`src/rtl/seq_det_pkg.sv`:
```
// Shared constants and helpers for the n-bit serial pattern detector.
package seq_det_pkg;

   // Widest beat and widest counter the helpers below are sized for.
   localparam int unsigned MAX_LANES = 8;
   localparam int unsigned MAX_CNT_W = 32;

   // Width of a length field able to hold 0..pat_max.
   function automatic int unsigned len_width(input int unsigned pat_max);
      return unsigned'($clog2(pat_max + 1));
   endfunction

   // cnt + popcount(lanes), clamped to cnt_max; written so it never wraps.
   function automatic logic [MAX_CNT_W-1:0] sat_add_pop(
      input logic [MAX_CNT_W-1:0] cnt,
      input logic [MAX_LANES-1:0] lanes,
      input logic [MAX_CNT_W-1:0] cnt_max
   );
      logic [MAX_CNT_W-1:0] pop;
      pop = '0;
      for (int unsigned i = 0; i < MAX_LANES; i++) begin
         pop = pop + MAX_CNT_W'(lanes[i]);
      end
      if (pop > cnt_max - cnt) begin
         return cnt_max;
      end
      return cnt + pop;
   endfunction

endpackage

```
`src/rtl/seq_detector_nbit_lane_cmp.sv`:
```
// Masked compare of one PAT_MAX-bit window against the pattern's low len bits.
// window[0] is the latest bit; the compare is false for len 0 or len > PAT_MAX.
module seq_lane_cmp #(
   parameter int unsigned PAT_MAX = 16,
   parameter int unsigned LEN_W   = 5
) (
   input  logic [PAT_MAX-1:0] window,
   input  logic [PAT_MAX-1:0] pattern,
   input  logic [LEN_W-1:0]   len,
   output logic               hit
);

   logic        diff;
   int unsigned len_i;

   // Accumulate mismatches over the bits selected by len.
   always_comb begin
      diff  = 1'b0;
      len_i = 32'(len);
      for (int unsigned k = 0; k < PAT_MAX; k++) begin
         if (k < len_i) begin
            diff = diff | (window[k] ^ pattern[k]);
         end
      end
      hit = (len_i != 0) && (len_i <= PAT_MAX) && !diff;
   end

endmodule

```
`src/rtl/seq_detector_nbit.sv`:
```
// Runtime-programmable serial pattern detector, LANES bits per beat.
// data[LANES-1] is earliest in time; match_lanes[i] flags a pattern ending at data[i].
module seq_detector_nbit
   import seq_det_pkg::*;
#(
   parameter int unsigned LANES   = 2,
   parameter int unsigned PAT_MAX = 16,
   parameter int unsigned CNT_W   = 8
) (
   input  logic                         clk,
   input  logic                         rst_n,
   input  logic                         cfg_en,
   input  logic [PAT_MAX-1:0]           cfg_pattern,
   input  logic [$clog2(PAT_MAX+1)-1:0] cfg_len,
   input  logic                         cfg_overlap,
   input  logic                         data_vld,
   input  logic [LANES-1:0]             data,
   input  logic                         cnt_clr,
   output logic                         match,
   output logic [LANES-1:0]             match_lanes,
   output logic [CNT_W-1:0]             match_cnt
);

   localparam int unsigned LEN_W = len_width(PAT_MAX);

   logic [PAT_MAX-1:0]       hist;
   logic [PAT_MAX+LANES-1:0] win;
   logic [LEN_W-1:0]         fcnt;
   logic [LEN_W-1:0]         fcnt_nx;
   logic [LANES-1:0]         eq;
   logic [LANES-1:0]         lanes_nx;
   logic [LANES-1:0]         beat_lanes;
   logic [CNT_W-1:0]         cnt_nx;
   int unsigned              fill;
   int unsigned              len_i;
   int unsigned              lane;

   // Older history above the current beat; window for lane i is win[i +: PAT_MAX].
   assign win = {hist, data};

   for (genvar g = 0; g < LANES; g++) begin : g_lane
      seq_lane_cmp #(
         .PAT_MAX(PAT_MAX),
         .LEN_W  (LEN_W)
      ) u_cmp (
         .window (win[g +: PAT_MAX]),
         .pattern(cfg_pattern),
         .len    (cfg_len),
         .hit    (eq[g])
      );
   end

   // Walk lanes in time order, carrying the fill count; a non-overlap match
   // restarts the fill so later lanes of the same beat need fresh bits.
   always_comb begin
      fill     = 32'(fcnt);
      len_i    = 32'(cfg_len);
      lane     = 0;
      lanes_nx = '0;
      for (int unsigned k = 0; k < LANES; k++) begin
         lane = LANES - 1 - k;
         if (fill < PAT_MAX) begin
            fill = fill + 1;
         end
         if (eq[lane] && (fill >= len_i)) begin
            lanes_nx[lane] = 1'b1;
            if (!cfg_overlap) begin
               fill = 0;
            end
         end
      end
      fcnt_nx    = LEN_W'(fill);
      beat_lanes = (cfg_en && data_vld) ? lanes_nx : '0;
   end

   // Saturating counter update; clear wins over this beat's matches.
   always_comb begin
      if (cnt_clr) begin
         cnt_nx = '0;
      end else begin
         cnt_nx = CNT_W'(sat_add_pop(MAX_CNT_W'(match_cnt),
                                     MAX_LANES'(beat_lanes),
                                     MAX_CNT_W'({CNT_W{1'b1}})));
      end
   end

   // History and fill advance on valid beats and clear while disabled.
   always_ff @(posedge clk or negedge rst_n) begin
      if (!rst_n) begin
         hist <= '0;
         fcnt <= '0;
      end else if (!cfg_en) begin
         hist <= '0;
         fcnt <= '0;
      end else if (data_vld) begin
         hist <= win[PAT_MAX-1:0];
         fcnt <= fcnt_nx;
      end
   end

   // Registered match outputs and counter.
   always_ff @(posedge clk or negedge rst_n) begin
      if (!rst_n) begin
         match       <= 1'b0;
         match_lanes <= '0;
         match_cnt   <= '0;
      end else begin
         match       <= |beat_lanes;
         match_lanes <= beat_lanes;
         match_cnt   <= cnt_nx;
      end
   end

endmodule

```
`config.mk`:
```
export PLATFORM = asap7
export DESIGN_NAME = seq_detector_nbit
export DESIGN_NICKNAME = d
export VERILOG_FILES = /design/src/rtl/seq_det_pkg.sv /design/src/rtl/seq_detector_nbit_lane_cmp.sv /design/src/rtl/seq_detector_nbit.sv
export SDC_FILE = /design/constraint.sdc
export NUM_CORES = 1
export LEC_CHECK = 0
export BUFFER_PORTS_ARGS = -buffer_cell BUFx2_ASAP7_75t_R
export CAP_MARGIN = 20
export CORE_ASPECT_RATIO = 1.75
export CORE_MARGIN = 2
export CORE_UTILIZATION = 63
export CORNER = BC
export CTS_CLUSTER_DIAMETER = 8
export DETAILED_ROUTE_END_ITERATION = 16
export PLACE_DENSITY = 0.87
export SETUP_SLACK_MARGIN = 20.0
export SYNTH_ARGS = -nofsm -noshare
export SYNTH_HDL_FRONTEND = slang
export SYNTH_HIERARCHICAL = 1
export SYNTH_MINIMUM_KEEP_SIZE = 0
export SYNTH_SLANG_ARGS = --single-unit
export TNS_END_PERCENT = 1
```
`constraint.sdc`:
```
# times in ps, capacitances in fF
create_clock -name clk -period 1010 [get_ports clk]
set_input_delay 202 -clock clk [delete_from_list [all_inputs] [get_ports clk]]
set_output_delay 202 -clock clk [all_outputs]
set_load 5 [all_outputs]
```
`asap7_excerpts/config.mk`:
```
# From asap7/config.mk (excerpt)
# A value set with ?= is a default, which the design's own settings replace.
export DONT_USE_CELLS          = *x1p*_ASAP7* *xp*_ASAP7*
export DONT_USE_CELLS          += SDF* ICG*
export PLACE_DENSITY ?= 0.60
export MIN_ROUTING_LAYER       ?= M2
export MIN_CLK_ROUTING_LAYER   ?= M4
export MAX_ROUTING_LAYER       ?= M7
```
`asap7_excerpts/tech.lef`:
```
# From asap7/lef/asap7_tech_1x_201209.lef (excerpt)
LAYER M1
  TYPE ROUTING ;
  DIRECTION VERTICAL ;
  PITCH 0.036 ;
  WIDTH 0.018 ;
END M1
LAYER M2
  TYPE ROUTING ;
  DIRECTION HORIZONTAL ;
  WIDTH 0.018 ;
  PITCH 0.045 0.036 ;
END M2
LAYER M3
  TYPE ROUTING ;
  DIRECTION VERTICAL ;
  PITCH 0.036 ;
  WIDTH 0.018 ;
END M3
LAYER M4
  TYPE ROUTING ;
  DIRECTION HORIZONTAL ;
  PITCH 0.048 ;
  WIDTH 0.024 ;
END M4
LAYER M5
  TYPE ROUTING ;
  DIRECTION VERTICAL ;
  PITCH 0.048 ;
  WIDTH 0.024 ;
END M5
LAYER M6
  TYPE ROUTING ;
  DIRECTION HORIZONTAL ;
  PITCH 0.064 ;
  WIDTH 0.032 ;
END M6
LAYER M7
  TYPE ROUTING ;
  DIRECTION VERTICAL ;
  PITCH 0.064 ;
  WIDTH 0.032 ;
  TYPE ROUTING ;
  DIRECTION VERTICAL ;
END M7
# From asap7/lef/asap7sc7p5t_28_R_1x_220121a.lef (excerpt)
SITE asap7sc7p5t
  CLASS CORE ;
  SIZE 0.054 BY 0.270 ;
END asap7sc7p5t
```
`asap7_excerpts/setRC.tcl`:
```
# From asap7/setRC.tcl (excerpt)
# Resistance in kohm and capacitance in fF, per um of wire. Final timing uses extracted values instead.
set_layer_rc -layer M2 -resistance 4.62311E-02 -capacitance 1.84542E-01
set_layer_rc -layer M3 -resistance 3.63251E-02 -capacitance 1.53955E-01
set_layer_rc -layer M4 -resistance 2.03083E-02 -capacitance 1.89434E-01
set_layer_rc -layer M5 -resistance 1.93005E-02 -capacitance 1.71593E-01
set_layer_rc -layer M6 -resistance 1.18619E-02 -capacitance 1.76146E-01
set_layer_rc -layer M7 -resistance 1.25311E-02 -capacitance 1.47030E-01
set_wire_rc -signal -resistance 3.23151E-02 -capacitance 1.73323E-01
set_wire_rc -clock -resistance 5.13971E-02 -capacitance 1.44549E-01
```
`asap7_excerpts/cells.lib`:
```
/* Parts of the Liberty data used for synthesis and timing (excerpt, values as in the source).
   Cells: for some kinds of gate, the type with the most total area after synthesis of run 1. Some
   cells of the worst setup path after layout of run 1 are included. Delay tables are given for some
   arcs of that path, cut to the rows and columns near its slews and loads. Where several tables fit
   an arc's edges, the slowest sets its delay; tables that set no delay on this path are left out.
   Further tables are examples, with their first few index points only. Units and nominal
   conditions, the same in each file, are given once. Other cells, attributes and tables are
   omitted. */
/* asap7/lib/NLDM/asap7sc7p5t_AO_RVT_FF_nldm_211120.lib.gz */
library (asap7sc7p5t_AO_RVT_FF_nldm_211120) {
  delay_model : table_lookup;
  capacitive_load_unit (1,ff);
  leakage_power_unit : "1pW";
  time_unit : "1ps";
  voltage_unit : "1V";
  input_threshold_pct_fall : 50;
  input_threshold_pct_rise : 50;
  nom_temperature : 0;
  nom_voltage : 0.77;
  output_threshold_pct_fall : 50;
  output_threshold_pct_rise : 50;
  slew_lower_threshold_pct_fall : 10;
  slew_lower_threshold_pct_rise : 10;
  slew_upper_threshold_pct_fall : 90;
  slew_upper_threshold_pct_rise : 90;
  operating_conditions (PVT_0P77V_0C) {
    process : 1;
    temperature : 0;
    voltage : 0.77;
  }
  lu_table_template (delay_template_7x7_x1) {
    variable_1 : input_net_transition;
    variable_2 : total_output_net_capacitance;
  }
  cell (AO21x1_ASAP7_75t_R) {
    area : 0.08748;
    leakage_power () {
      value : 82.0151;
    }
    pin (Y) {
      direction : output;
      function : "(A1 * A2) + (B)";
    }
    pin (A1) {
      direction : input;
      capacitance : 0.620008;
    }
    pin (A2) {
      direction : input;
      capacitance : 0.634173;
    }
    pin (B) {
      direction : input;
      capacitance : 0.634463;
    }
  }
  cell (AO21x2_ASAP7_75t_R) {
    area : 0.10206;
    pin (Y) {
      direction : output;
      function : "(A1 * A2) + (B)";
      timing () {
        related_pin : "B";
        timing_sense : positive_unate;
        timing_type : combinational;
        when : "(!A1 * A2)";
        cell_fall (delay_template_7x7_x1) {
          index_1 ("5, 10");
          index_2 ("1.44, 2.88, 5.76, 11.52");
          values ( \
            "18.1785, 20.662, 24.7912, 32.0245", \
            "19.3055, 21.7976, 25.9234, 33.1678" \
          );
        }
      }
    }
    pin (A1) {
      direction : input;
      capacitance : 0.619635;
    }
    pin (A2) {
      direction : input;
      capacitance : 0.635558;
    }
    pin (B) {
      direction : input;
      capacitance : 0.635811;
    }
  }
}
/* asap7/lib/NLDM/asap7sc7p5t_INVBUF_RVT_FF_nldm_220122.lib.gz */
library (asap7sc7p5t_INVBUF_RVT_FF_nldm_211120) {
  lu_table_template (delay_template_7x7_x1) {
    variable_1 : input_net_transition;
    variable_2 : total_output_net_capacitance;
  }
  cell (BUFx2_ASAP7_75t_R) {
    area : 0.0729;
    pin (Y) {
      direction : output;
      function : "A";
      timing () {
        related_pin : "A";
        timing_sense : positive_unate;
        timing_type : combinational;
        cell_fall (delay_template_7x7_x1) {
          index_1 ("5, 10, 20");
          index_2 ("11.52, 23.04");
          values ( \
            "26.363, 39.8217", \
            "27.9712, 41.4448", \
            "31.066, 44.5322" \
          );
        }
      }
    }
    pin (A) {
      direction : input;
      capacitance : 0.577042;
    }
  }
  cell (INVx1_ASAP7_75t_R) {
    area : 0.04374;
    pin (Y) {
      direction : output;
      function : "!A";
      timing () {
        related_pin : "A";
        timing_sense : negative_unate;
        timing_type : combinational;
        cell_fall (delay_template_7x7_x1) {
          index_1 ("10, 20, 40");
          index_2 ("0.72, 1.44");
          values ( \
            "5.91043, 7.93671", \
            "7.4414, 10.1602", \
            "9.35102, 13.0167" \
          );
        }
      }
    }
    pin (A) {
      direction : input;
      capacitance : 0.683716;
    }
  }
}
/* asap7/lib/NLDM/asap7sc7p5t_OA_RVT_FF_nldm_211120.lib.gz */
library (asap7sc7p5t_OA_RVT_FF_nldm_211120) {
  lu_table_template (delay_template_7x7_x1) {
    variable_1 : input_net_transition;
    variable_2 : total_output_net_capacitance;
  }
  cell (OA211x2_ASAP7_75t_R) {
    area : 0.11664;
    leakage_power () {
      value : 109.87;
    }
    pin (Y) {
      direction : output;
      function : "(A1 * B * C) + (A2 * B * C)";
    }
    pin (A1) {
      direction : input;
      capacitance : 0.541166;
    }
    pin (A2) {
      direction : input;
      capacitance : 0.570419;
    }
    pin (B) {
      direction : input;
      capacitance : 0.437017;
    }
    pin (C) {
      direction : input;
      capacitance : 0.447261;
    }
  }
  cell (OA31x2_ASAP7_75t_R) {
    area : 0.2187;
    pin (Y) {
      direction : output;
      function : "(A1 * B1) + (A2 * B1) + (A3 * B1)";
      timing () {
        related_pin : "B1";
        timing_sense : positive_unate;
        timing_type : combinational;
        when : "(A1 * !A2 * !A3)";
        cell_fall (delay_template_7x7_x1) {
          index_1 ("5, 10");
          index_2 ("1.44, 2.88, 5.76");
          values ( \
            "18.8693, 21.8553, 26.5164", \
            "20.6137, 23.5973, 28.2614" \
          );
        }
      }
    }
    pin (A1) {
      direction : input;
      capacitance : 0.976859;
    }
    pin (A2) {
      direction : input;
      capacitance : 0.981166;
    }
    pin (A3) {
      direction : input;
      capacitance : 1.15869;
    }
    pin (B1) {
      direction : input;
      capacitance : 0.556164;
    }
  }
}
/* asap7/lib/NLDM/asap7sc7p5t_SIMPLE_RVT_FF_nldm_211120.lib.gz */
library (asap7sc7p5t_SIMPLE_RVT_FF_nldm_250407) {
  lu_table_template (delay_template_7x7) {
    variable_1 : input_net_transition;
    variable_2 : total_output_net_capacitance;
  }
  power_lut_template (power_template_7x7) {
    variable_1 : input_transition_time;
    variable_2 : total_output_net_capacitance;
  }
  cell (OR4x2_ASAP7_75t_R) {
    area : 0.11664;
    pin (Y) {
      direction : output;
      function : "(A) + (B) + (C) + (D)";
      timing () {
        related_pin : "B";
        timing_sense : positive_unate;
        timing_type : combinational;
        cell_rise (delay_template_7x7) {
          index_1 ("10, 20, 40");
          index_2 ("2.88, 5.76");
          values ( \
            "15.9465, 19.9878", \
            "18.6138, 22.6585", \
            "22.1569, 26.2619" \
          );
        }
      }
    }
    pin (A) {
      direction : input;
      capacitance : 0.656953;
    }
    pin (B) {
      direction : input;
      capacitance : 0.61397;
    }
    pin (C) {
      direction : input;
      capacitance : 0.611683;
    }
    pin (D) {
      direction : input;
      capacitance : 0.629715;
    }
  }
  cell (XOR2x2_ASAP7_75t_R) {
    area : 0.16038;
    cell_leakage_power : 157.72;
    leakage_power () {
      value : 157.72;
    }
    pin (Y) {
      direction : output;
      function : "(A * !B) + (!A * B)";
      internal_power () {
        related_pin : "B";
        rise_power (power_template_7x7) {
          index_1 ("5, 10, 20");
          index_2 ("1.44, 2.88");
          values ( \
            "1.3127, 1.32641", \
            "1.30027, 1.31675", \
            "1.29323, 1.30869" \
          );
        }
      }
    }
    pin (A) {
      direction : input;
      capacitance : 0.995826;
    }
    pin (B) {
      direction : input;
      capacitance : 1.08174;
    }
  }
}
/* asap7/lib/NLDM/asap7sc7p5t_SEQ_RVT_FF_nldm_220123.lib */
library (asap7sc7p5t_SEQ_RVT_FF_nldm_220123) {
  power_lut_template (passive_power_template_7x1) {
    variable_1 : input_transition_time;
  }
  cell (DFFASRHQNx1_ASAP7_75t_R) {
    area : 0.37908;
    leakage_power () {
      value : 190.671;
    }
    pin (QN) {
      direction : output;
      function : "IQN";
    }
    pin (CLK) {
      direction : input;
      capacitance : 0.503152;
      internal_power () {
        when : "(!D * !RESETN * !SETN * !QN)";
        rise_power (passive_power_template_7x1) {
          index_1 ("5, 10");
          values ( \
            "0.3345, 0.32966" \
          );
        }
      }
    }
    pin (D) {
      direction : input;
      capacitance : 0.623429;
    }
    pin (RESETN) {
      direction : input;
      capacitance : 0.802909;
    }
    pin (SETN) {
      direction : input;
      capacitance : 1.16446;
    }
    ff (IQN,IQNN) {
      clear : "!SETN";
      clocked_on : "CLK";
      next_state : "!D";
      preset : "!RESETN";
    }
  }
}
```
# Use of the excerpt's cells after synthesis of run 1

Instances and area:

| cell                          | count | total area (um2) |
|---|---|---|
| DFFASRHQNx1                   | 31    | 11.751 |
| XOR2x2                        | 32    | 5.132 |
| OA211x2                       | 24    | 2.799 |
| AO21x1                        | 22    | 1.925 |
| INVx1                         | 44    | 1.925 |
| BUFx2                         | 7     | 0.510 |
| OA31x2                        | 2     | 0.437 |
| OR4x2                         | 2     | 0.233 |
| AO21x2                        | 1     | 0.102 |
| types not in the excerpt (29) | 159   | 17.831 |
| total                         | 324   | 42.646 |

# Slew, load and delay along the final worst setup path of run 1

With extracted wires. A load is pins plus wire; the timer also models wire resistance, so a delay can differ from the table's value at that load.

Path type: input to register
Arrival at the input port: 202.0 ps

Arcs:

| cell     | arc     | edges        | wire delay to the input (ps) | input transition (ps) | load capacitance (fF) | cell delay (ps) | arrival at the output (ps) |
|---|---|---|---|---|---|---|---|
| BUFx2    | A -> Y  | fall -> fall | 0.1                          | 0.3                   | 17.81                 | 29.4            | 231.5 |
| OR2x2    | B -> Y  | fall -> fall | 3.5                          | 52.8                  | 4.61                  | 32.3            | 267.3 |
| AND3x1   | B -> Y  | fall -> fall | 0.3                          | 17.6                  | 0.60                  | 14.2            | 281.8 |
| OR5x1    | E -> Y  | fall -> fall | 0.0                          | 6.9                   | 0.77                  | 32.0            | 313.8 |
| AO221x1  | B1 -> Y | fall -> fall | 0.1                          | 12.1                  | 1.21                  | 22.5            | 336.4 |
| AOI211x1 | B -> Y  | fall -> rise | 0.1                          | 11.2                  | 0.75                  | 10.8            | 347.3 |
| INVx1    | A -> Y  | rise -> fall | 0.1                          | 14.8                  | 0.76                  | 6.7             | 354.1 |
| AO21x2   | B -> Y  | fall -> fall | 0.1                          | 7.6                   | 4.71                  | 23.7            | 377.9 |
| OR3x1    | B -> Y  | fall -> fall | 0.2                          | 16.9                  | 0.65                  | 21.5            | 399.6 |
| OA31x2   | B1 -> Y | fall -> fall | 0.0                          | 8.1                   | 4.20                  | 24.9            | 424.6 |
| OA211x2  | B -> Y  | fall -> fall | 0.3                          | 17.3                  | 3.43                  | 33.0            | 457.9 |
| AOI22x1  | A2 -> Y | fall -> rise | 0.4                          | 16.6                  | 2.57                  | 16.7            | 475.0 |
| OA31x2   | B1 -> Y | rise -> rise | 0.1                          | 25.8                  | 7.03                  | 34.0            | 509.2 |
| OR4x2    | B -> Y  | rise -> rise | 0.8                          | 27.0                  | 4.92                  | 22.6            | 532.6 |
| AO211x2  | A1 -> Y | rise -> rise | 0.4                          | 19.0                  | 5.41                  | 31.0            | 564.0 |
| AOI211x1 | A2 -> Y | rise -> fall | 0.4                          | 22.0                  | 2.78                  | 25.0            | 589.5 |
| AO32x1   | B2 -> Y | fall -> fall | 0.3                          | 35.6                  | 0.80                  | 30.3            | 620.1 |

Arrival: 620.2 ps
Data required time: 1044.6 ps
Setup slack: 424.4 ps

==> qor.yml, run 1 <==
status:
  run_status: "finished, final reports clean"
sta:
  report.final.hold_viol_count: 0
  period_minus_slack_ps: 586
  pins_over_slew_limit: 0
  upper_clock_frequency_limit_ghz: 1.71
  worst_slew_pin_slew_ps: 105
  postLayoutSetupSlackWorst_ps: 424
  rsz_0062_raised_after_global_routing: "false"
  setup_tns_ps: 0
  timing.max_slew.rel_slack: 0.672
  clock-skew-final_ps: 2.91
  tcrit_tclk_final: 0.580
  setup_viol: 0
floorplan:
  floorplan.rows: 39
  pin_count: 40
  dieHeight_um: 14.9
  initial_core_util: 0.658
  die_area_sq_um: 152
  die_x_um: 10.2
  coreArea_sq_um: 64.8
place:
  gp_routability_congestion: 0.553
  post_placement_worst_setup_slack_ps: 388
  portBuffers: 39
  dpl.hpwl_um: 735
hold_path:
  hold_path_class: "reg2reg"
  whs_path_depth: 2
  worstHoldEndpoint: "match_cnt[7]$_DFF_PN0_"
  holdCritStartpoint: "match_cnt[7]$_DFF_PN0_"
worst_setup_path:
  endpoint_kind: "flop"
  reg_to_reg_startpoint: "hist[7]$_DFFE_PN0P_"
  setup_cp_type: "in2reg"
  required_ps: 1045
  worstPathMaxFanout: 25
  worst_r2r_path_depth: 17
  worst_setup_path_start_kind: "input port"
  reg2reg_to: "match_cnt[2]$_DFF_PN0_"
  regToRegSetupSlack_ps: 564
  worst-endpoint-arrival_ps: 620
grt:
  grt-ovfl-total: 0
  grt_use_total: 0.0741
  grt_max_degree: 32
  grt_pass1_wl_um: 1470
  via_count_of_the_first_global_routing_pass: 3190
power:
  p_leak_uw: 0.0266
  p_int_uw: 64.0
  worst_ir_drop_vdd_v: 0.000490
  seq_power_share: 0.316
  share_comb_of_total_power: 0.361
  switching_share: 0.363
  pwr_density_cell_nw_per_um2: 2090
  clockPowerShare: 0.323
  net-switching-power_uw: 36.4
routing:
  vias: 3322
  ant_nets: 0
  wl_um: 922
  post_drt_wl_per_cell_um: 1.99
  drcViolationCount: 0
  drt-vias-per-instance: 7.17
  dr.pass1.iters: 4
  initialDrtViolationCount: 147
cts:
  setup_repair_bufs_after_cts: 0
  cts.htree.levels: 2
  clkSlewWorstSetupHoldPaths_ps: 24
  clk_root_buffer_cell: "BUFx2_ASAP7_75t_R"
  cts_resized: 0
  worst_skew_pair.late_latency_ps: 38
  cts_tree: "done"
  clock-sinks: 31
  cts_buffer_depth: 2
  cts-hold-fix-buffers: 0
  cts_inserted_buffers: 5
cells_and_area:
  final_net_count: 413
  synthToLayoutAreaGrowth_pct: 12.7
  mostFrequentLayoutCell: "BUFx2_ASAP7_75t_R"
  antennaDiodeCount: 0
  final_cell_mix: "45 x BUFx2_ASAP7_75t_R, 44 x INVx1_ASAP7_75t_R, 32 x XOR2x2_ASAP7_75t_R, 31 x DFFASRHQNx1_ASAP7_75t_R, 31 x TIEHIx1_ASAP7_75t_R"
  drive_gt1_frac: 0.397
  layout.filler_cells: 345
yosys:
  syn-mean-instance-area_sq_um: 0.132
  synth_seq_area_share: 0.276
  syn_inst: 324
  synth.lib_cells_used.distinct: 38
  number_of_synthesized_register_bits: 31
  ys_warn_count: 34
  ys_dominant_reg_cell: "DFFASRHQNx1_ASAP7_75t_R"
  area_of_the_mapped_netlist_sq_um: 42.6
  asyncSetResetFlopFracSynth: 1.00
flow_run:
  timing.max_cap.violations: 0
[per-stage QoR]
step / utilization / total power [uW] / instances / hold WS [ps] / instance area, sq um
2_1_floorplan: - / 61.9 / 354 / 54.3 / 44.0
3_3_place_gp: 0.730 / 68.2 / 455 / 50.1 / 47.3
3_5_place_dp: 0.730 / 68.5 / 455 / 50.2 / 47.3
4_1_cts: 0.742 / 100 / 463 / 50.7 / 48.1
5_1_grt: 0.742 / 103 / 463 / 53.7 / 48.1
6_report: 0.742 / 100 / 463 / 51.5 / 48.1
[cell usage after synthesis (all sizes together), types with 2 or more instances]
cell,count,area [sq um]
AND2,8,0.700
AND3,7,0.612
AO21,23,2.03
AO211,2,0.467
AO22,4,0.525
AO221,6,0.875
AO222,2,0.350
AO32,12,1.40
AOI21,5,0.583
AOI211,8,1.40
BUF,16,1.76
DFFASRHQN,31,11.8
INV,45,1.98
NAND2,19,1.66
NOR2,7,0.612
OA21,13,1.33
OA211,24,2.80
OA221,2,0.467
OA31,2,0.437
OAI21,3,0.350
OR2,12,1.05
OR3,17,1.50
OR4,14,1.46
OR5,2,0.233
XNOR2,2,0.321
XOR2,32,5.13
[cell families after synthesis]
logic type | after synthesis | synth area share
AO/OA/AOI/OAI | 109 | 0.317
AND/OR/NAND/NOR | 87 | 0.187
buffers and inverters | 61 | 0.0879
XOR/XNOR | 34 | 0.128
flip-flops | 31 | 0.276
adder cells (fa/ha/maj) | 1 | 0.00308
other | 1 | 0.00103
[power by group through the flow]
stage          sequential, uW  combinational (uW)  clock (uW)
5_1_grt                  31.8                37.6        34.0
3_3_place_gp             32.6                35.6           0
6_report                 31.7                36.3        32.4
3_5_place_dp             32.6                35.9           0
4_1_cts                  31.7                36.0        32.7
2_1_floorplan            32.2                29.8           0
[how the worst max path moves through the flow]
stage               startpoint                     end  slack [ps]  depth (start not counted)
floorplan           cfg_len[2]  match_cnt[4]$_DFF_PN0_         436                         16
finish              cfg_len[4]  match_cnt[2]$_DFF_PN0_         424                         17
global placement    cfg_len[4]  match_cnt[4]$_DFF_PN0_         394                         17
detailed placement  cfg_len[4]  match_cnt[2]$_DFF_PN0_         388                         17
global route        cfg_len[4]  match_cnt[2]$_DFF_PN0_         413                         17
CTS                 cfg_len[4]  match_cnt[2]$_DFF_PN0_         429                         17
[critical path: stages]
cell and delay (ps):
BUFx2_ASAP7_75t_R 29, OR2x2_ASAP7_75t_R 32, AND3x1_ASAP7_75t_R 14, OR5x1_ASAP7_75t_R 32, AO221x1_ASAP7_75t_R 22, AOI211x1_ASAP7_75t_R 11
INVx1_ASAP7_75t_R 7, AO21x2_ASAP7_75t_R 24, OR3x1_ASAP7_75t_R 22, OA31x2_ASAP7_75t_R 25, OA211x2_ASAP7_75t_R 33, AOI22x1_ASAP7_75t_R 17
OA31x2_ASAP7_75t_R 34, OR4x2_ASAP7_75t_R 23, AO211x2_ASAP7_75t_R 31, AOI211x1_ASAP7_75t_R 25, AO32x1_ASAP7_75t_R 30
[metal layers]
metal  vias up  part of all wire  track usage  wire length, um
M1        1256                 -            -                -
M6           0                 0            0                0
M4          36             0.094       0.0192               87
M2        1802              0.30        0.139              278
M7           -                 0            0                0
M5           0             0.053       0.0326               49
M3         228              0.55        0.166              506
[area by class of cell]
type / instances / area (sq um) / share of cell area
Tie cell: 31 / 1.36 / 0.0282
Clock inverter: 1 / 0.0875 / 0.00182
Inverter: 45 / 1.98 / 0.0412
Sequential cell: 31 / 11.8 / 0.244
Tap cell: 78 / 2.27 / 0.0473
Multi-Input combinational cell: 231 / 27.1 / 0.564
Timing Repair Buffer: 39 / 2.84 / 0.0591
Clock buffer: 7 / 0.671 / 0.0140
[sequential cells by signal, indices dropped and copies added (netlist names)]
register and flops:
fcnt 5, match 1, hist 15, match_lanes 2, match_cnt 8
Power figures use the tool's default switching activity.
==> run 2: changes to the inputs <==
- CORE_UTILIZATION: 63 -> 59
- PLACE_DENSITY: 0.87 -> 0.82
- clock period: 1010 -> 615 ps (I/O delays scaled with it)
==> run 2 against run 1 <==
Net effect:
- via count is 0.54% lower
- largest cell class unchanged
- largest power group is now the clock network
- worst hold slack improved by 2.1 ps
- cell count increased by 0.86%
==> qor.yml, run 2 (synthesized netlist as in run 1, its figures left out) <==
status:
  run_status: "finished, final reports clean"  # unchanged
power:
  clockPowerShare: 0.360  # was 0.323
  p_total_uw: 175  # was 100 uW
  pwr_density_cell_nw_per_um2: 3630  # was 2090 nW/um^2
  p_leak_uw: 0.0267  # was 0.0266 uW
  net-switching-power_uw: 61.6  # was 36.4 uW
  switching_share: 0.351  # was 0.363
  p_int_uw: 114  # was 64.0 uW
  seq_power_share: 0.298  # was 0.316
  worst_ir_drop_vdd_v: 0.00123  # was 0.000490 V
  share_comb_of_total_power: 0.342  # was 0.361
worst_setup_path:
  required_ps: 652  # was 1045 ps
  max_stage_delay_ps: 34  # about the same
  cp_cell_sequence: "BUFx2, OR2x2, AND3x1, OR5x1, AO221x1, AOI211x1, INVx1, AO21x2, OR3x1, OA31x2, OA211x2, AOI22x1, OA31x2, OR4x2, AO211x2, AOI211x1, AO32x1"  # unchanged
  number_of_buffers_and_inverters_on_the_critical_path: 2  # unchanged
  worst-endpoint-arrival_ps: 544  # was 620 ps
  cp-startpoint: "cfg_len[4]"  # unchanged
  reg_to_reg_startpoint: "hist[7]$_DFFE_PN0P_"  # unchanged
  setup_cp_type: "in2reg"  # unchanged
  crit_family: "compound AO/OA/AOI/OAI gates"  # unchanged
  worst_setup_path_start_kind: "input port"  # unchanged
  worstPathMaxFanout: 25  # unchanged
  cp_slowest_cell: "OA31x2_ASAP7_75t_R"  # unchanged
  endpoint_kind: "flop"  # unchanged
routing:
  wl_um: 962  # was 922 um
  uppermost_routed_layer: "M5"  # unchanged
  routedLengthm2_um: 290  # was 278 um
  dr.pass1.iters: 4  # unchanged
  ant_nets: 0  # unchanged
  post_drt_wl_per_cell_um: 2.06  # was 1.99 um
  m4RoutedLength_um: 81  # was 87 um
  drt-vias-per-instance: 7.07  # was 7.17
  vias: 3304  # was 3322
  drcViolationCount: 0  # unchanged
  initialDrtViolationCount: 115  # was 147
  route.m3.wl_um: 563  # was 506 um
sta:
  rsz_0062_raised_after_global_routing: "false"  # unchanged
  fin_worst_hold_slack_ps: 53.6  # was 51.5 ps
  tcrit_tclk_final: 0.824
  clock-skew-final_ps: 2.27  # was 2.91 ps
  worst_slew_pin_slew_ps: 103  # was 105 ps
  period_minus_slack_ps: 507
  setup_viol: 0  # unchanged
  setup_tns_ps: 0  # unchanged
  timing.max_slew.rel_slack: 0.678  # was 0.672
  report.final.hold_viol_count: 0  # unchanged
  upper_clock_frequency_limit_ghz: 1.97
  pins_over_slew_limit: 0  # unchanged
hold_path:
  holdCritStartpoint: "match_cnt[7]$_DFF_PN0_"  # unchanged
  hold_path_class: "reg2reg"  # unchanged
flow_run:
  timing.max_cap.violations: 0  # unchanged
cts:
  cts_resized: 0  # unchanged
  cts_buffer_depth: 2  # unchanged
  clkSlewWorstSetupHoldPaths_ps: 16  # was 24 ps
  worst_skew_pair.late_latency_ps: 42  # was 38 ps
  cts_tree: "done"  # unchanged
  clk_root_buffer_cell: "BUFx4_ASAP7_75t_R"  # was BUFx2_ASAP7_75t_R
  cts_inserted_buffers: 5  # unchanged
  clock-sinks: 31  # unchanged
  cts.htree.levels: 2  # unchanged
  cts-hold-fix-buffers: 0  # unchanged
  setup_repair_bufs_after_cts: 0  # unchanged
floorplan:
  dieHeight_um: 15.2  # was 14.9 um
  initial_core_util: 0.605  # was 0.658
  coreArea_sq_um: 70.5  # was 64.8 sq um
  floorplan.rows: 41  # was 39
  die_area_sq_um: 159  # was 152 sq um
  pin_count: 40  # unchanged
  die_x_um: 10.4  # was 10.2 um
cells_and_area:
  final_cells: 467  # was 463
  synthToLayoutAreaGrowth_pct: 13.3  # was 12.7%
  drive_gt1_frac: 0.397  # unchanged
  layout.filler_cells: 389  # was 345
  final_net_count: 413  # unchanged
  stdcell_area_sq_um: 48.3  # was 48.1 sq um
  ff_latch_area_sq_um: 11.8  # unchanged
  largest_register: "hist"  # unchanged
  mostFrequentLayoutCell: "INVx1_ASAP7_75t_R"  # was BUFx2_ASAP7_75t_R
  reg.largest.list: "hist (15), match_cnt (8), fcnt (5)"  # unchanged
  total_area_of_multi_input_combinational_cells_sq_um: 27.1  # unchanged
  antennaDiodeCount: 0  # unchanged
  largest_register_ff_count: 15  # unchanged
  final_cell_mix: "44 x INVx1_ASAP7_75t_R, 40 x BUFx2_ASAP7_75t_R, 32 x XOR2x2_ASAP7_75t_R, 31 x DFFASRHQNx1_ASAP7_75t_R, 31 x TIEHIx1_ASAP7_75t_R"  # was 45 x BUFx2_ASAP7_75t_R, 44 x INVx1_ASAP7_75t_R, 32 x XOR2x2_ASAP7_75t_R, 31 x DFFASRHQNx1_ASAP7_75t_R, 31 x TIEHIx1_ASAP7_75t_R
place:
  placed_cells_incl_taps: 459  # was 455
  gp_routability_congestion: 0.568  # was 0.553
  postPlaceCellArea_sq_um: 47.4  # was 47.3 sq um
  dpl.hpwl_um: 765  # was 735 um
  portBuffers: 39  # unchanged
grt:
  grt_use_total: 0.0720  # was 0.0741
  grt-ovfl-total: 0  # unchanged
  via_count_of_the_first_global_routing_pass: 3066  # was 3190
  grt_max_degree: 32  # unchanged
  grt_pass1_wl_um: 1480  # was 1470 um
==> run 2: worst reg2reg max path, stage by stage (launching register included) <==
cell	delay, ps
DFFASRHQNx1_ASAP7_75t_R	46
INVx1_ASAP7_75t_R	18
XOR2x2_ASAP7_75t_R	26
AND3x1_ASAP7_75t_R	13
OR5x1_ASAP7_75t_R	32
AO221x1_ASAP7_75t_R	22
AOI211x1_ASAP7_75t_R	11
INVx1_ASAP7_75t_R	7
AO21x2_ASAP7_75t_R	24
OR3x1_ASAP7_75t_R	22
OA31x2_ASAP7_75t_R	25
OA211x2_ASAP7_75t_R	33
AOI22x1_ASAP7_75t_R	17
OA31x2_ASAP7_75t_R	34
OR4x2_ASAP7_75t_R	23
AO211x2_ASAP7_75t_R	31
AOI211x1_ASAP7_75t_R	26
AO32x1_ASAP7_75t_R	31
==> run 2: cell type report <==
cell class	instances	share of cell area
Tie cell	31	0.0281
Timing Repair Buffer	39	0.0588
Tap cell	82	0.0495
Clock inverter	1	0.00181
Inverter	45	0.0410
Clock buffer	7	0.0169
Multi-Input combinational cell	231	0.561
Sequential cell	31	0.243
==> run 2: per-stage QoR <==
stage	setup WS, ps	utilization
6_report	108	0.685
5_1_grt	101	0.685
3_5_place_dp	71.7	0.672
4_1_cts	115	0.685
3_3_place_gp	77.5	0.672
2_1_floorplan	120	-
==> run 2: path summary, 6_finish.rpt <==
kind	to	slack, ps	cells after the start
min in group asynchronous	match_cnt[3]$_DFF_PN0_	95	1
worst max register to register	match_cnt[2]$_DFF_PN0_	170	17
worst min register to register	match_cnt[7]$_DFF_PN0_	54	2
worst max-delay path	match_cnt[2]$_DFF_PN0_	108	17
max in group asynchronous	hist[6]$_DFFE_PN0P_	496	1
worst min-delay path	match_cnt[7]$_DFF_PN0_	54	2
==> run 2: power by group through the flow <==
stage | Clock, uW | Combinational, uW | Sequential (uW)
6_report | 63.2 | 59.9 | 52.3
5_1_grt | 65.4 | 61.9 | 52.4
4_1_cts | 62.9 | 59.4 | 52.3
3_5_place_dp | 0 | 59.3 | 53.5
3_3_place_gp | 0 | 58.8 | 53.5
2_1_floorplan | 0 | 48.8 | 52.8
==> run 2: metal layers <==
layer	track usage	vias up
M7	0	-
M6	0	0
M5	0.0171	0
M4	0.0221	29
M3	0.181	212
M2	0.123	1807
M1	-	1256
==> run 3: changes to the inputs <==
- ABC_AREA: unset -> 1
- CORE_UTILIZATION: 59 -> 60
- PLACE_DENSITY: 0.82 -> 0.83
- clock period: 615 -> 500 ps (I/O delays scaled with it)
==> run 3 against run 2 <==
Net effect:
- sequential power grew 5.4%
- first-iteration DRC count shrank 32%
- critical path depth up 7
- synthesized cell count increased by 23%
- total power is 10% higher
- clock skew rose by 0.12 ps
- sequential share of layout area is 3.2 points lower
- worst setup slack worse by 52 ps
- clock power down 6.3%
- largest power group is now combinational cells
==> qor.yml, run 3 <==
worst_setup_path:
  crit_family: "simple AND/OR/NAND/NOR gates"  # was compound AO/OA/AOI/OAI gates
  worst_r2r_path_depth: 22  # was 17
  reg2reg_to: "match_cnt[2]$_DFF_PN0_"  # unchanged
  worst_setup_path_start_kind: "input port"  # unchanged
  cp_cell_sequence: "BUFx2, BUFx3, AOI21x1, NOR2x1, NOR2x1, NAND2x1, NOR3x1, OA21x2, INVx1, AOI21x1, NAND2x1, NAND2x1, XOR2x2, NOR2x1, NOR2x1, OAI21x1, NAND2x2, AOI21x1, AO21x1, NAND2x1, OAI21x1, NOR2x2, NAND2x2, AOI21x1"  # was BUFx2, OR2x2, AND3x1, OR5x1, AO221x1, AOI211x1, INVx1, AO21x2, OR3x1, OA31x2, OA211x2, AOI22x1, OA31x2, OR4x2, AO211x2, AOI211x1, AO32x1
  number_of_buffers_and_inverters_on_the_critical_path: 3  # was 2
  setup_cp_type: "in2reg"  # unchanged
  worstPathMaxFanout: 13  # was 25
  max_stage_delay_ps: 34  # about the same
  reg_to_reg_startpoint: "fcnt[0]$_DFFE_PN0P_"  # was hist[7]$_DFFE_PN0P_
  endpoint_kind: "flop"  # unchanged
  critical_path_depth: 24  # was 17
  worst-endpoint-arrival_ps: 471  # was 544 ps
  cp_slowest_cell: "XOR2x2_ASAP7_75t_R"  # was OA31x2_ASAP7_75t_R
  regToRegSetupSlack_ps: 71  # was 170 ps
  required_ps: 527  # was 652 ps
grt:
  grt_use_total: 0.0728  # was 0.0720
  grt_max_degree: 32  # unchanged
  via_count_of_the_first_global_routing_pass: 3389  # was 3066
  grt-ovfl-total: 0  # unchanged
  grt_pass1_wl_um: 1590  # was 1480 um
hold_path:
  holdCritStartpoint: "fcnt[3]$_DFFE_PN0P_"  # was match_cnt[7]$_DFF_PN0_
  hold_path_class: "reg2reg"  # unchanged
  worstHoldEndpoint: "fcnt[3]$_DFFE_PN0P_"  # was match_cnt[7]$_DFF_PN0_
  whs_path_depth: 1  # was 2
routing:
  wl_um: 971  # was 962 um
  drt-vias-per-instance: 6.17  # was 7.07
  dr.pass1.iters: 4  # unchanged
  initialDrtViolationCount: 78  # was 115
  routedLengthm2_um: 268  # was 290 um
  vias: 3429  # was 3304
  route.m3.wl_um: 591  # was 563 um
  m4RoutedLength_um: 69  # was 81 um
  drcViolationCount: 0  # unchanged
  post_drt_wl_per_cell_um: 1.75  # was 2.06 um
  ant_nets: 0  # unchanged
cts:
  cts_resized: 0  # unchanged
  setup_repair_bufs_after_cts: 0  # unchanged
  cts-hold-fix-buffers: 0  # unchanged
  cts.htree.levels: 2  # unchanged
  cts_buffer_depth: 2  # unchanged
  worst_skew_pair.late_latency_ps: 41  # was 42 ps
  clk_root_buffer_cell: "BUFx4_ASAP7_75t_R"  # unchanged
  clock-sinks: 31  # unchanged
  cts_inserted_buffers: 5  # unchanged
  clkSlewWorstSetupHoldPaths_ps: 14  # was 16 ps
  cts_tree: "done"  # unchanged
cells_and_area:
  final_core_utilization: 0.709  # was 0.685
  drive_gt1_frac: 0.268  # was 0.397
  largest_register: "hist"  # unchanged
  antennaDiodeCount: 0  # unchanged
  reg.largest.list: "hist (15), match_cnt (8), fcnt (5)"  # unchanged
  total_area_of_multi_input_combinational_cells_sq_um: 32.1  # was 27.1 sq um
  synthToLayoutAreaGrowth_pct: 13.9  # was 13.3%
  layout.filler_cells: 420  # was 389
  mostFrequentLayoutCell: "INVx1_ASAP7_75t_R"  # unchanged
  largest_register_ff_count: 15  # unchanged
  ff_latch_area_sq_um: 11.8  # unchanged
  final_net_count: 499  # was 413
  stdcell_area_sq_um: 55.6  # was 48.3 sq um
  final_cell_mix: "70 x INVx1_ASAP7_75t_R, 52 x NAND2x1_ASAP7_75t_R, 40 x AOI21x1_ASAP7_75t_R, 40 x BUFx2_ASAP7_75t_R, 39 x OAI21x1_ASAP7_75t_R"  # was 44 x INVx1_ASAP7_75t_R, 40 x BUFx2_ASAP7_75t_R, 32 x XOR2x2_ASAP7_75t_R, 31 x DFFASRHQNx1_ASAP7_75t_R, 31 x TIEHIx1_ASAP7_75t_R
  final_cells: 556  # was 467
place:
  postPlaceCellArea_sq_um: 54.9  # was 47.4 sq um
  dpl.hpwl_um: 854  # was 765 um
  post_placement_worst_setup_slack_ps: 18.1  # was 71.7 ps
  placed_cells_incl_taps: 549  # was 459
  gp_routability_congestion: 0.580  # was 0.568
  portBuffers: 39  # unchanged
yosys:
  synth_area_leader_cell: "DFFASRHQNx1_ASAP7_75t_R"  # unchanged
  ys_dominant_reg_cell: "DFFASRHQNx1_ASAP7_75t_R"  # unchanged
  number_of_synthesized_register_bits: 31  # unchanged
  yosys.cell_count.top_type: "INVx1_ASAP7_75t_R"  # unchanged
  synth_seq_area_share: 0.241  # was 0.276
  area_of_the_mapped_netlist_sq_um: 48.8  # was 42.6 sq um
  ys_warn_count: 34  # unchanged
  synth.top_cells.by_area: "DFFASRHQNx1_ASAP7_75t_R 24%, AOI21x1_ASAP7_75t_R 9.6%, NAND2x1_ASAP7_75t_R 9.3%"  # was DFFASRHQNx1_ASAP7_75t_R 28%, XOR2x2_ASAP7_75t_R 12%, OA211x2_ASAP7_75t_R 6.6%
  synth.lib_cells_used.distinct: 29  # was 38
  syn-mean-instance-area_sq_um: 0.123  # was 0.132 sq um
  synth_commonest_cells: "70 x INVx1_ASAP7_75t_R, 52 x NAND2x1_ASAP7_75t_R, 40 x AOI21x1_ASAP7_75t_R"  # was 44 x INVx1_ASAP7_75t_R, 32 x XOR2x2_ASAP7_75t_R, 31 x DFFASRHQNx1_ASAP7_75t_R
  yosysTopAreaCellShare: 0.241  # was 0.276
  syn_inst: 397  # was 324
  asyncSetResetFlopFracSynth: 1.00  # unchanged
sta:
  timing.max_slew.rel_slack: 0.634  # was 0.678
  rsz_0062_raised_after_global_routing: "false"  # unchanged
  report.final.hold_viol_count: 0  # unchanged
  pins_over_slew_limit: 0  # unchanged
  period_minus_slack_ps: 444
  postLayoutSetupSlackWorst_ps: 56.1  # was 108 ps
  setup_tns_ps: 0  # unchanged
  clock-skew-final_ps: 2.39  # was 2.27 ps
  worst_slew_pin_slew_ps: 117  # was 103 ps
  tcrit_tclk_final: 0.888
  upper_clock_frequency_limit_ghz: 2.25
  setup_viol: 0  # unchanged
floorplan:
  dieHeight_um: 15.9  # was 15.2 um
  die_area_sq_um: 172  # was 159 sq um
  coreArea_sq_um: 78.4  # was 70.5 sq um
  die_x_um: 10.8  # was 10.4 um
  floorplan.rows: 43  # was 41
  initial_core_util: 0.623  # was 0.605
  pin_count: 40  # unchanged
power:
  worst_ir_drop_vdd_v: 0.00172  # was 0.00123 V
  p_leak_uw: 0.0298  # was 0.0267 uW
  pwr_density_cell_nw_per_um2: 3480  # was 3630 nW/um^2
flow_run:
  timing.max_cap.violations: 0  # unchanged
status:
  run_status: "finished, final reports clean"  # unchanged
run 3: changes by cell type after synthesis, moves of 16 or more:
cell                 previous run  this run
INVx1_ASAP7_75t_R              44        70
NOR2x1_ASAP7_75t_R              7        34
NAND2x1_ASAP7_75t_R            19        52
OAI21x1_ASAP7_75t_R             3        39
OA211x2_ASAP7_75t_R            24         0
AOI21x1_ASAP7_75t_R             5        40
OR3x1_ASAP7_75t_R              16         0
run 3: cell type report:
class / count / area share
clock buffers: 6 / 0.0105
clock inverters: 1 / 0.00131
inverters: 77 / 0.0632
multi-input cells: 276 / 0.579
flip-flops and latches: 31 / 0.211
well taps: 86 / 0.0451
tie cells: 31 / 0.0244
repair buffers: 48 / 0.0653
run 3: where the power goes:
| group | total, uW | internal, uW | switching (uW) |
|---|---|---|---|
| sequential | 55.1 | 53.7 | 1.38 |
| clock | 59.2 | 27.5 | 31.7 |
| combinational | 78.9 | 30.0 | 48.9 |
| total | 193 | 111 | 82.0 |
run 3: cell families after synthesis:
| group | Yosys count | share of synthesized area |
|---|---|---|
| AOI/OAI and AO/OA | 113 | 0.270 |
| xor gates and xnor gates | 36 | 0.118 |
| buffers and inverters | 89 | 0.0992 |
| DFF | 31 | 0.241 |
| other | 1 | 0.000897 |
| and+or+nand+nor | 127 | 0.270 |
run 3: stage by stage:
stage | power, uW | hold WS (ps)
6_report | 193 | 40.2
3_3_place_gp | 135 | 39.9
3_5_place_dp | 135 | 39.9
2_1_floorplan | 119 | 38.1
5_1_grt | 201 | 42.1
4_1_cts | 193 | 40.3
run 3: routing by layer:
| metal | share of wire | global-route usage |
|---|---|---|
| M3 | 0.61 | 0.184 |
| M6 | 0 | 0 |
| M4 | 0.071 | 0.0209 |
| M7 | 0 | 0 |
| M2 | 0.28 | 0.118 |
| M5 | 0.043 | 0.0227 |
run 3: worst max-delay path by stage:
stage / to / from
after floorplan: match_cnt[0]$_DFF_PN0_ / cfg_len[4]
after global placement: match_cnt[4]$_DFF_PN0_ / cfg_len[4]
after detailed placement: match_cnt[2]$_DFF_PN0_ / cfg_len[4]
after CTS: match_cnt[2]$_DFF_PN0_ / cfg_len[4]
after global routing: match_cnt[2]$_DFF_PN0_ / cfg_len[4]
final: match_cnt[2]$_DFF_PN0_ / cfg_len[4]
